[src/rtl/alu_op_sequencer.sv]
// ALU op sequencer: single-cycle codes pass through with one cycle of latency; DIVU
// (and MULTU when ALU_SEQ_MULTU_EN is defined) runs DATA_W cycles, then strobes HI/LO.
module alu_op_sequencer #(
  parameter int               DATA_W    = 32,
  parameter int               SIG_W     = 6,
  parameter logic [SIG_W-1:0] NOP_CODE  = 6'b000000,
  parameter logic [SIG_W-1:0] HILO_CODE = 6'b111111
) (
  input  logic             clk,
  input  logic             rst_n,
  input  logic [SIG_W-1:0] signal_in,
  input  logic             valid_in,
  output logic             ready_out,
  input  logic             flush_in,
  output logic [SIG_W-1:0] ctrl_alu,
  output logic [SIG_W-1:0] ctrl_sht,
  output logic [SIG_W-1:0] ctrl_div,
  output logic [SIG_W-1:0] ctrl_mux,
  output logic             hilo_we,
  output logic             busy,
  output logic             start_pulse
);

  localparam int               CNT_W     = $clog2(DATA_W);
  localparam logic [CNT_W-1:0] CNT_LAST  = CNT_W'(DATA_W - 1);
  localparam logic [SIG_W-1:0] DIVU_CODE = SIG_W'(27);
`ifdef ALU_SEQ_MULTU_EN
  localparam logic [SIG_W-1:0] MULTU_CODE = SIG_W'(25);
`endif

  typedef enum logic [1:0] {
    IDLE = 2'd0,
    RUN  = 2'd1,
    DONE = 2'd2
  } state_t;

  state_t           state;
  logic [CNT_W-1:0] cnt;
  logic [SIG_W-1:0] ctrl;

  function automatic logic is_iter(input logic [SIG_W-1:0] code);
`ifdef ALU_SEQ_MULTU_EN
    return (code == DIVU_CODE) || (code == MULTU_CODE);
`else
    return (code == DIVU_CODE);
`endif
  endfunction

  assign ready_out = (state == IDLE);
  assign ctrl_alu  = ctrl;
  assign ctrl_sht  = ctrl;
  assign ctrl_div  = ctrl;
  assign ctrl_mux  = ctrl;

  // Sequencer FSM with registered control code and strobes
  always_ff @(posedge clk) begin
    if (!rst_n) begin
      state       <= IDLE;
      cnt         <= {CNT_W{1'b0}};
      ctrl        <= NOP_CODE;
      hilo_we     <= 1'b0;
      busy        <= 1'b0;
      start_pulse <= 1'b0;
    end else begin
      case (state)
        IDLE: begin
          cnt     <= {CNT_W{1'b0}};
          hilo_we <= 1'b0;
          if (valid_in && !flush_in) begin
            ctrl <= signal_in;
            if (is_iter(signal_in)) begin
              state       <= RUN;
              busy        <= 1'b1;
              start_pulse <= 1'b1;
            end else begin
              state       <= IDLE;
              busy        <= 1'b0;
              start_pulse <= 1'b0;
            end
          end else begin
            state       <= IDLE;
            ctrl        <= NOP_CODE;
            busy        <= 1'b0;
            start_pulse <= 1'b0;
          end
        end
        RUN: begin
          start_pulse <= 1'b0;
          if (flush_in) begin
            state   <= IDLE;
            cnt     <= {CNT_W{1'b0}};
            ctrl    <= NOP_CODE;
            hilo_we <= 1'b0;
            busy    <= 1'b0;
          end else if (cnt == CNT_LAST) begin
            // last run cycle: next cycle presents the HI/LO write
            state   <= DONE;
            cnt     <= {CNT_W{1'b0}};
            ctrl    <= HILO_CODE;
            hilo_we <= 1'b1;
            busy    <= 1'b1;
          end else begin
            state   <= RUN;
            cnt     <= cnt + CNT_W'(1);
            hilo_we <= 1'b0;
            busy    <= 1'b1;
          end
        end
        DONE: begin
          state       <= IDLE;
          cnt         <= {CNT_W{1'b0}};
          ctrl        <= NOP_CODE;
          hilo_we     <= 1'b0;
          busy        <= 1'b0;
          start_pulse <= 1'b0;
        end
        default: begin
          state       <= IDLE;
          cnt         <= {CNT_W{1'b0}};
          ctrl        <= NOP_CODE;
          hilo_we     <= 1'b0;
          busy        <= 1'b0;
          start_pulse <= 1'b0;
        end
      endcase
    end
  end

endmodule

[config.mk]
export PLATFORM = asap7
export DESIGN_NAME = alu_op_sequencer
export DESIGN_NICKNAME = d
export VERILOG_FILES = /design/src/rtl/alu_op_sequencer.sv
export SDC_FILE = /design/constraint.sdc
export NUM_CORES = 1
export LEC_CHECK = 0
export BUFFER_PORTS_ARGS = -buffer_cell BUFx2_ASAP7_75t_R
export CORE_MARGIN = 2
export CORE_UTILIZATION = 47
export CORNER = BC
export DETAILED_ROUTE_END_ITERATION = 7
export GPL_ROUTABILITY_DRIVEN = 0
export PLACE_DENSITY = 0.9
export SKIP_CTS_REPAIR_TIMING = 1
export SYNTH_ARGS = -nofsm -noshare
export SYNTH_HDL_FRONTEND = slang
export SYNTH_SLANG_ARGS = --single-unit
[constraint.sdc]
# times in ps, capacitances in fF
create_clock -name clk -period 180 [get_ports clk]
set_input_delay 0 -clock clk [delete_from_list [all_inputs] [get_ports clk]]
set_output_delay 0 -clock clk [all_outputs]
set_load 0.5 [all_outputs]
Word level (Yosys, flattened, before mapping)
Index checks and enable logic that the tools add are counted.
{"block": "totals", "reg_bits": 16, "input_bits": 10, "out_inout_bits": 28, "wordCells": 33}
{"block": "classes", "addsub": 1, "n_eq_ne": 4, "mux": 14, "bitwise": 2, "n_reduce_logical": 6}
{"cell": "two-way mux 6 bit", "n": 3}
{"cell": "one-hot mux 6 bit (2 select lines)", "n": 1}
{"cell": "== test 6 x 5 -> 1 bit (second input constant)", "n": 1}
{"cell": "two-way mux 2 bit", "n": 3}
{"cell": "adder 5 x 1 -> 5 bit (second input constant)", "n": 1}
{"cell": "== test 5 bit (second input constant)", "n": 1}
{"cell": "two-way mux 1 bit", "n": 5}
{"cell": "one-hot mux 2 bit (2 select lines)", "n": 1}
{"cell": "OR reduction 4 bit", "n": 1}
{"cell": "inequality test 3 bit (second input constant)", "n": 1}
{"cell": "OR reduction 3 bit", "n": 1}
{"cell": "== test 2 x 1 -> 1 bit (second input constant)", "n": 1}
{"cell": "zero test 2 bit", "n": 1}
{"cell": "inverter 1 bit", "n": 2}
{"cell": "one-hot mux 1 bit (2 select lines)", "n": 1}
{"cell": "AND reduction 2 bit", "n": 1}
{"cell": "logical AND 1 bit", "n": 1}
{"cell": "zero test 1 bit", "n": 1}

Logic depth before layout (Yosys ltp)
Gate-level depths: netlist of run 1.
{"block": "depth", "word_depth": 4, "depth_mapped": 5, "depth_no_buf": 4}

Worst setup path after synthesis of run 1
No wires, ideal clock.
{"block": "synth_timing", "kind": "reg2reg", "start": "reg cnt[0]", "end": "reg state[0]", "setup_ps": 10.1, "arrival_ps": 153.3, "required_time_ps": 169.9, "slack_ps": 16.6, "path_stages_with_launch": 6, "n_path_buf": 1, "period_less_slack_ps": 163.4, "path_cell_list": "DFFHQNx1 -> OR4x1 -> OR2x2 -> BUFx6f -> AND2x4 -> OA211x2"}
{"block": "synth_between", "elab_chain_len": 4}
{"element": "start, declared", "line_no": "38", "source": "logic [CNT_W-1:0] cnt;"}
{"element": "start signal, assigned", "line_no": "59", "source": "cnt <= {CNT_W{1'b0}};"}
{"element": "start signal, assigned", "line_no": "67", "source": "cnt <= {CNT_W{1'b0}};"}
{"element": "start signal, assigned", "line_no": "91", "source": "cnt <= {CNT_W{1'b0}};"}
{"element": "== test 5 bit", "line_no": "95", "source": "end else if (cnt == CNT_LAST) begin"}
{"element": "two-way mux 2 bit", "line_no": "95"}
{"element": "two-way mux 2 bit", "line_no": "89", "source": "if (flush_in) begin"}
{"element": "one-hot mux 2 bit (2 select lines)", "line_no": "65", "source": "case (state)"}
{"element": "end signal, assigned", "line_no": "72", "source": "state <= RUN;"}
{"element": "end signal, assigned", "line_no": "90", "source": "state <= IDLE;"}
{"element": "end signal, assigned", "line_no": "97", "source": "state <= DONE;"}
{"element": "end, declared", "line_no": "37", "source": "state_t state;"}
No other way between the ends.
A chain may end at the register's enable or synchronous reset.

Worst setup path in the final report of run 1
{"block": "layout_timing", "start": "reg cnt[2]", "end": "reg ctrl[1] (netlist: ctrl_alu[1])"}
{"block": "layout_between", "elab_chain_len": 2}
{"element": "== test 5 bit", "line_no": "95"}
{"element": "inequality test 3 bit (no line)"}
{"element": "end signal, assigned", "line_no": "70", "source": "ctrl <= signal_in;"}
{"element": "end, declared", "line_no": "39", "source": "logic [SIG_W-1:0] ctrl;"}
No other way between the ends.

==> reports/results.tsv, run 1 <==
stage	metric	value	unit
detailed_routing	total wire length	258	um
status	status	finished, final reports clean	
cts	CTS tree	done	
global_route	first-pass GRT wire length	356	um
timing	Final TNS setup	0	ps
detailed_routing	WL per Instance	1.65	um
yosys	simple-gate share of the synthesized area	0.244	
cts	Skew-Pair Late Insertion Delay	31	ps
timing	Hold Violations, Final	0	
yosys	Ys Warns	1	
yosys	#FFs+latches synth	16	
power	Leakage	8.86	nW
timing	Worst-Margin Slew	60.8	ps
power	sw frac	0.232	
yosys	Compound-Gate Fraction of Synth Area	0.110	
finish	post-route insts no fill	156	
worst_setup_path	critical-path cell list	OR4x1, OR2x2, AND2x4, AOI22x1	
global_route	number of global-route vias before repair	741	
finish	share of post-route cells with drive strength above 1	0.525	
timing	Max-slew headroom	0.810	
worst_setup_path	slowest cell on the critical path	DFFHQNx1	
die	Die Span Y	8.80	um
finish	FILL cells	110	
yosys	XOR/XNOR share of the synthesized area	0.0148	
die	site row count	17	
global_route	largest net degree at the start of global routing	10	
yosys	Mapped Area	10.8	um^2
yosys	sequential element share of the synthesized area	0.431	
cts	CTS Sinks	16	
timing	Final Max Tran Viols	0	
finish	n_diodes	0	
job	number of max-cap violations	0	
timing	Final Cycle Share	0.864	
worst_setup_path	critical path arrival	175	ps
yosys	largest family of logic cells by synthesized area	simple AND/OR/NAND/NOR gates	
die	Die Width	8.80	um
yosys	leading area contributor after synthesis	DFFHQNx1	
global_route	GR Util All Layers	0.0361	
global_route	GR Overflow Total	0	
worst_setup_path	Critical Path Sink Type	register	
detailed_routing	DRT Pass-1 Iters	2	
detailed_routing	DRC Markers	0	
yosys	main flop type after synthesis	DFFHQNx1	
finish	synthesis-to-layout area growth	31.6	%
detailed_routing	vias	822	
finish	final net count	134	
timing	post-layout min period	155	ps
worst_setup_path	critical path peak fanout	6	
timing	RSZ-0062 raised after global routing	false	
cts	CTS H-tree lvls	1	
yosys	most frequent cell after synthesis	BUFx2	
timing	fmax	6430	MHz
worst_setup_path	crit-path max cell delay	46	ps
min_path	Hold Crit Class	in -> reg	
cts	CTS max path bufs	2	
power	cell-internal power	0.000172	W
yosys	Post-Syn Nets	98	
power	Seq pwr share	0.605	
cts	Worst-path clk slew	20	ps
power	PwrDens	15700	nW/um^2
detailed_routing	Via density	5.27	
worst_setup_path	Setup CP Type	reg -> reg	
yosys	top post-synthesis cells by area	DFFHQNx1 43%, BUFx2 13%, AOI22x1 6.7%, NAND2x1 6.5%, AND3x1 5.7%	
worst_setup_path	Crit path required time	199	ps
detailed_routing	Final ANT Viol Nets	0	
power	Peak VDD IR	0.00751	V
cts	CTS Root Cell	BUFx2	
yosys	top cell type's share of synthesized area	0.431	
cts	CTS buffer count	3	
placed_design	final HPWL from detailed placement	202	um
placed_design	I/O Buffers	37	
yosys	adder-cell area share of the yosys netlist	0	
yosys	Mapped Cells	88	
worst_setup_path	Largest delay share family, worst path	simple AND/OR/NAND/NOR gates	
timing	Final Setup Violations	0	
yosys	Avg Inst Size Synth	0.123	um^2
worst_setup_path	startpoint types	register	
detailed_routing	Initial DRC Count	25	
power	logic gate share of total power	0.114	
power	Final Power	0.000225	W
power	Net Sw Power	0.0000522	W
worst_setup_path	Buf+Inv Stages, Crit Path	0	
timing	Clock Skew	1.89	ps
die	Ports	38	
yosys	top cells by count, synth	20 x BUFx2, 16 x DFFHQNx1, 13 x INVx1	
die	full die area	77.4	um^2
die	initial core utilization	0.502	
die	Core ar.	21.6	um^2
yosys	Async S/R FF share, synth	0	
placed_design	placed cell count	140	
power	Clock power frac	0.281	
yosys	Synth cell types	18	
-- metal layers --
| metal | wire [um] | global-route usage | part of all wire | vias up |
|---|---|---|---|---|
| M1 | - | - | - | 332 |
| M2 | 92 | 0.0678 | 0.36 | 416 |
| M3 | 119 | 0.0664 | 0.46 | 54 |
| M4 | 27 | 0.0217 | 0.10 | 20 |
| M5 | 19 | 0.0225 | 0.074 | 0 |
| M6 | 0 | 0 | 0 | 0 |
| M7 | 0 | 0 | 0 | - |
-- tightest hold or removal path, stage by stage --
cell	delay [ps]
BUFx2	10
AND4x1	13
OA211x2	22
-- cells by family after synthesis --
kind of cell           after synthesis
buffers and inverters               34
XOR/XNOR                             1
AO/OA/AOI/OAI                        9
flip-flops                          16
AND/OR/NAND/NOR                     28
-- through the flow --
stage | setup slack [ps] | hold slack (ps) | area, um^2 | util
after CTS | 26.6 | -15.0 | 13.3 | 0.617
after floorplan | 16.6 | 5.94 | 10.8 | -
after global routing | 20.9 | 0.634 | 14.3 | 0.661
final | 24.5 | 1.12 | 14.3 | 0.661
after detailed placement | 22.4 | 20.7 | 13.1 | 0.607
after global placement | 24.6 | 20.7 | 13.1 | 0.607
-- power groups by stage --
stage / sequential [W] / clock (W) / combinational, W
after floorplan: 0.000141 / 0 / 0.0000113
after global placement: 0.000141 / 0 / 0.0000189
after detailed placement: 0.000141 / 0 / 0.0000193
after CTS: 0.000136 / 0.0000620 / 0.0000193
after global routing: 0.000136 / 0.0000670 / 0.0000268
final: 0.000136 / 0.0000631 / 0.0000255
-- placed cells by master (no fill, tap or decap), drive strengths merged --
cell type,n
AND2,4
AND3,7
AND4,3
AOI22,5
BUF,55
DFFHQN,16
INV,13
NAND2,8
NAND3,1
NOR2,2
OA211,3
OAI21,1
OR2,1
OR3,1
OR4,1
XOR2,1
-- sequential cells by signal, summed over array words and instances (netlist names) --
name and cells:
busy 1, cnt 5, ctrl_alu 6, hilo_we 1, start_pulse 1, state 2
-- cell type report --
class | count | area [um^2] | share of cell area
inverter | 13 | 0.569 | 0.0399
multi-input combinational | 38 | 3.99 | 0.280
tap | 34 | 0.991 | 0.0695
timing repair buffer | 52 | 3.82 | 0.268
clock buffer | 3 | 0.219 | 0.0153
sequential | 16 | 4.67 | 0.327
-- path summary, 6_finish.rpt --
check                              to  depth (start not counted)  slack (ps)                startpoint
min          ctrl_alu[4]$_SDFFE_PN0P_                          3           1              signal_in[4]
max          ctrl_alu[1]$_SDFFE_PN0P_                          4          25         cnt[2]$_SDFF_PP0_
min reg2reg  ctrl_alu[2]$_SDFFE_PN0P_                          1          36  ctrl_alu[2]$_SDFFE_PN0P_
max reg2reg  ctrl_alu[1]$_SDFFE_PN0P_                          4          25         cnt[2]$_SDFF_PP0_
(Power assumes the default switching activity.)
==> run 2: changes to the inputs <==
- SETUP_SLACK_MARGIN: unset -> 50.0
==> reports/results.tsv, run 2 (synthesized netlist as in run 1, its figures left out) <==
stage	metric	value	unit	change
cts	Worst-path clk slew	20	ps	about the same
die	Core ar.	21.6	um^2	unchanged
job	number of max-cap violations	0		unchanged
global_route	first-pass GRT wire length	348	um	-2.2%
timing	Final Max Tran Viols	0		unchanged
worst_setup_path	critical path arrival	167	ps	-8 ps
timing	Final Cycle Share	0.810		-0.0543
cts	CTS Root Cell	BUFx2		
detailed_routing	vias	853		+3.8%
finish	n_diodes	0		unchanged
worst_setup_path	Critical Path Sink Type	register		
worst_setup_path	critical-path cell list	OR4x1, OR2x2, AND2x4, AOI22x1		
global_route	GR Util All Layers	0.0350		-0.00109
timing	final worst-path setup slack	34.3	ps	+9.77 ps
finish	final net count	138		+3.0%
detailed_routing	WL per Instance	1.65	um	-0.10%
status	status	finished, final reports clean		
cts	CTS Sinks	16		unchanged
worst_setup_path	critical path peak fanout	6		unchanged
power	Leakage	9.76	nW	+10%
finish	multi-input logic area	4.17	um^2	+4.4%
worst_setup_path	Setup CP Type	reg -> reg		
finish	share of post-route cells with drive strength above 1	0.559		+0.0345
timing	Clock Skew	2.12	ps	+0.221 ps
global_route	largest net degree at the start of global routing	10		unchanged
timing	Final Setup Violations	0		unchanged
detailed_routing	M2 WL	89	um	-3.3%
timing	Worst-Margin Slew	41.8	ps	-19.0 ps
die	Ports	38		unchanged
die	initial core utilization	0.502		unchanged
min_path	Hold Crit Class	in -> reg		
die	site row count	17		unchanged
die	Die Width	8.80	um	unchanged
worst_setup_path	Buf+Inv Stages, Crit Path	0		unchanged
cts	CTS max path bufs	2		unchanged
worst_setup_path	startpoint types	register		
worst_setup_path	slowest cell on the critical path	DFFHQNx1		
finish	commonest cells after routing, fill and taps aside	53 x BUFx2, 16 x DFFHQNx1, 13 x INVx1		
die	Die Span Y	8.80	um	unchanged
placed_design	pre-CTS WS	19.6	ps	-2.83 ps
global_route	number of global-route vias before repair	745		+0.54%
detailed_routing	DRC Markers	0		unchanged
cts	CTS buffer count	3		unchanged
power	Final Power	0.000240	W	+6.8%
timing	RSZ-0062 raised after global routing	true		
timing	Final TNS setup	0	ps	unchanged
detailed_routing	Final ANT Viol Nets	0		unchanged
power	PwrDens	16100	nW/um^2	+2.2%
die	full die area	77.4	um^2	unchanged
placed_design	final HPWL from detailed placement	199	um	-1.2%
global_route	GR Overflow Total	0		unchanged
worst_setup_path	Crit path required time	201	ps	+2 ps
power	Peak VDD IR	0.00747	V	-0.59%
timing	post-layout min period	146	ps	-9.77 ps
finish	commonest non-fill, non-tap cell in the layout	BUFx2		
detailed_routing	DR WL M3	133	um	+12%
finish	Largest register FFs	6		unchanged
finish	FILL cells	108		-1.8%
detailed_routing	WL M4	26	um	-3.7%
placed_design	I/O Buffers	37		unchanged
cts	CTS H-tree lvls	1		unchanged
detailed_routing	Via density	5.30		+0.55%
worst_setup_path	crit-path max cell delay	41	ps	-5 ps
detailed_routing	total wire length	266	um	+3.1%
timing	Max-slew headroom	0.869		+0.0593
cts	CTS tree	done		
timing	Hold Violations, Final	0		unchanged
finish	synthesis-to-layout area growth	37.6	%	
timing	fmax	6860	MHz	+6.7%
cts	Skew-Pair Late Insertion Delay	32	ps	about the same
finish	storage element area	4.67	um^2	unchanged
detailed_routing	DRT Pass-1 Iters	3		+1
worst_setup_path	Largest delay share family, worst path	simple AND/OR/NAND/NOR gates		
detailed_routing	Initial DRC Count	22		-12%
==> run 2: cell count changes in the layout (fill, tap and decap cells not counted), sizes merged <==
cell / change
BUF: +5
==> run 2: worst paths after layout <==
kind | cells after the start | from | end | slack, ps
worst max-delay path | 4 | cnt[0]$_SDFF_PP0_ | ctrl_alu[1]$_SDFFE_PN0P_ | 34
worst min-delay path | 3 | rst_n | start_pulse$_SDFF_PN0_ | 1
worst max register to register | 4 | cnt[0]$_SDFF_PP0_ | ctrl_alu[1]$_SDFFE_PN0P_ | 34
worst min register to register | 1 | ctrl_alu[3]$_SDFFE_PN0P_ | ctrl_alu[3]$_SDFFE_PN0P_ | 36
==> run 2: per-layer routing <==
layer	vias to the layer above	global-route usage	part of all wire
M1	341	-	-
M6	0	0	0
M4	26	0.0106	0.098
M7	-	0	0
M3	69	0.0740	0.50
M5	0	0.0251	0.060
M2	417	0.0610	0.33
==> run 2: metrics by stage <==
step                      area [um^2]  instances  hold slack (ps)  utilization
after floorplan                  10.8         88             5.92            -
after global placement           13.0        139             20.7        0.603
after detailed placement         13.0        139             20.8        0.603
after CTS                        13.3        143            -15.7        0.619
after global routing             14.9        161            0.550        0.691
final                            14.9        161             1.45        0.691
==> run 2: power by group <==
part	leakage [nW]	internal, W	switching, W
logic	6.90	0.0000148	0.0000110
clock network	0.217	0.0000359	0.0000423
registers	2.63	0.000135	0.00000117
total	9.76	0.000185	0.0000544
==> run 2: area by class of cell <==
class / count / share of cell area
multi-input cells: 38 / 0.280
inverters: 13 / 0.0382
clock buffers: 4 / 0.0225
repair buffers: 56 / 0.280
well taps: 34 / 0.0665
flip-flops and latches: 16 / 0.313
==> run 2: worst reg2reg max path: stages, from the launching register on <==
cell and delay, ps:
DFFHQNx1 41, OR4x1 33, OR2x2 26, AND2x4 21
AOI22x1 13
==> run 3: changes to the inputs <==
- clock period: 180 -> 150 ps (I/O delays scaled with it)
==> reports/results.tsv, run 3 (synthesized netlist as in run 1, its figures left out) <==
stage	metric	value	unit	change
power	sw frac	0.227		about the same
die	Die Span Y	8.80	um	unchanged
detailed_routing	Final ANT Viol Nets	0		unchanged
power	PwrDens	18600	nW/um^2	+15%
global_route	largest net degree at the start of global routing	10		unchanged
timing	Final Cycle Share	0.921		+0.111
worst_setup_path	critical path arrival	170	ps	+3 ps
power	Net Sw Power	0.0000664	W	+22%
detailed_routing	DRC Markers	0		unchanged
timing	Final Setup Violations	0		unchanged
global_route	GR Util All Layers	0.0358		+0.000713
finish	Largest register FFs	6		unchanged
global_route	first-pass GRT wire length	349	um	+0.29%
finish	commonest non-fill, non-tap cell in the layout	BUFx3		
status	status	finished, final reports clean		
min_path	Hold Crit Class	in -> reg		
timing	fmax	7240	MHz	+5.5%
timing	Final Max Tran Viols	0		unchanged
global_route	GR Overflow Total	0		unchanged
die	Core ar.	21.6	um^2	unchanged
detailed_routing	vias	873		+2.3%
timing	RSZ-0062 raised after global routing	true		
worst_setup_path	reg2reg start	cnt[2]$_SDFF_PP0_		
timing	Worst-Margin Slew	45.1	ps	+3.31 ps
finish	FILL cells	91		-16%
timing	Hold Violations, Final	0		unchanged
cts	CTS H-tree lvls	1		unchanged
worst_setup_path	Crit path required time	182	ps	-19 ps
cts	CTS Sinks	16		unchanged
die	initial core utilization	0.502		unchanged
finish	commonest cells after routing, fill and taps aside	36 x BUFx3, 28 x BUFx2, 16 x DFFHQNx1		
detailed_routing	Initial DRC Count	30		+36%
die	full die area	77.4	um^2	unchanged
worst_setup_path	Largest delay share family, worst path	simple AND/OR/NAND/NOR gates		
worst_setup_path	Setup CP Type	reg -> reg		
power	Clock power frac	0.322		-0.004
power	cell-internal power	0.000226	W	+22%
finish	final net count	143		+3.6%
timing	post-layout min period	138	ps	-7.63 ps
detailed_routing	DRT Pass-1 Iters	2		-1
worst_setup_path	Critical Path Sink Type	register		
placed_design	final HPWL from detailed placement	204	um	+2.3%
detailed_routing	WL per Instance	1.57	um	-4.8%
worst_setup_path	crit-path max cell delay	41	ps	about the same
cts	CTS Root Cell	BUFx2		
global_route	number of global-route vias before repair	735		-1.3%
die	Ports	38		unchanged
cts	CTS buffer count	3		unchanged
placed_design	area post-placement	13.4	um^2	+3.1%
min_path	WHS Path Cells	3		unchanged
worst_setup_path	Levels on crit path	4		unchanged
detailed_routing	Via density	5.26		-0.74%
job	number of max-cap violations	0		unchanged
worst_setup_path	CP startpoint	cnt[2]$_SDFF_PP0_		
timing	Clock Skew	2.54	ps	+0.426 ps
power	Leakage	11.3	nW	+16%
finish	synthesis-to-layout area growth	45.4	%	
finish	Finished Cell Area	15.7	um^2	+5.7%
timing	hold_ws	1.02	ps	-0.426 ps
cts	Worst-path clk slew	21	ps	about the same
worst_setup_path	startpoint types	register		
worst_setup_path	Buf+Inv Stages, Crit Path	0		unchanged
cts	Skew-Pair Late Insertion Delay	32	ps	about the same
min_path	Hold Path Origin	rst_n		
detailed_routing	total wire length	261	um	-1.9%
die	site row count	17		unchanged
power	Seq pwr share	0.558		-0.008
placed_design	I/O Buffers	37		unchanged
cts	CTS tree	done		
worst_setup_path	critical path peak fanout	6		unchanged
cts	CTS max path bufs	2		unchanged
worst_setup_path	worst r2r path cells	4		unchanged
power	Final Power	0.000293	W	+22%
finish	share of post-route cells with drive strength above 1	0.621		+0.0622
finish	n_diodes	0		unchanged
timing	Max-slew headroom	0.859		-0.0103
worst_setup_path	slowest cell on the critical path	DFFHQNx1		
power	Peak VDD IR	0.00718	V	-3.8%
timing	Final TNS setup	0	ps	unchanged
power	logic gate share of total power	0.120		+0.012
worst_setup_path	critical-path cell list	OR4x1, OR2x2, AND2x4, OA211x2		
die	Die Width	8.80	um	unchanged
[run 3: metrics by stage]
step | instances | setup WS [ps] | util
after global routing | 166 | 8.52 | 0.730
after floorplan | 88 | -11.5 | -
after CTS | 147 | 5.12 | 0.638
after detailed placement | 143 | 1.16 | 0.622
final | 166 | 11.9 | 0.730
after global placement | 143 | 6.20 | 0.622
[run 3: final cells by class]
type,count,area [um^2],share of cell area
inverters,13,0.656,0.0417
repair buffers,61,4.97,0.316
flip-flops and latches,16,4.67,0.296
clock buffers,4,0.335,0.0213
well taps,34,0.991,0.0630
multi-input cells,38,4.13,0.262
[run 3: power groups by stage]
stage / sequential [W] / clock, W / combinational (W)
6_report: 0.000163 / 0.0000942 / 0.0000351
4_1_cts: 0.000163 / 0.0000945 / 0.0000232
3_5_place_dp: 0.000170 / 0 / 0.0000232
5_1_grt: 0.000163 / 0.000100 / 0.0000367
2_1_floorplan: 0.000169 / 0 / 0.0000136
3_3_place_gp: 0.000169 / 0 / 0.0000229
[run 3: worst paths after layout]
path / end / slack, ps
max reg2reg: state[0]$_SDFF_PN0_ / 12
min reg2reg: ctrl_alu[2]$_SDFFE_PN0P_ / 38
min: start_pulse$_SDFF_PN0_ / 1
max: state[0]$_SDFF_PN0_ / 12
[run 3: layer usage]
layer  vias to the layer above  GRT usage  wire length (um)
M7                           -          0                 0
M6                           0          0                 0
M5                           0     0.0251                12
M4                          24     0.0164                30
M3                          75     0.0656               115
M2                         423     0.0691               101
M1                         351          -                 -
[run 3: worst register-to-register path: stages (launching register included)]
cell      delay [ps]
DFFHQNx1          41
OR4x1             31
OR2x2             23
AND2x4            21
OA211x2           23
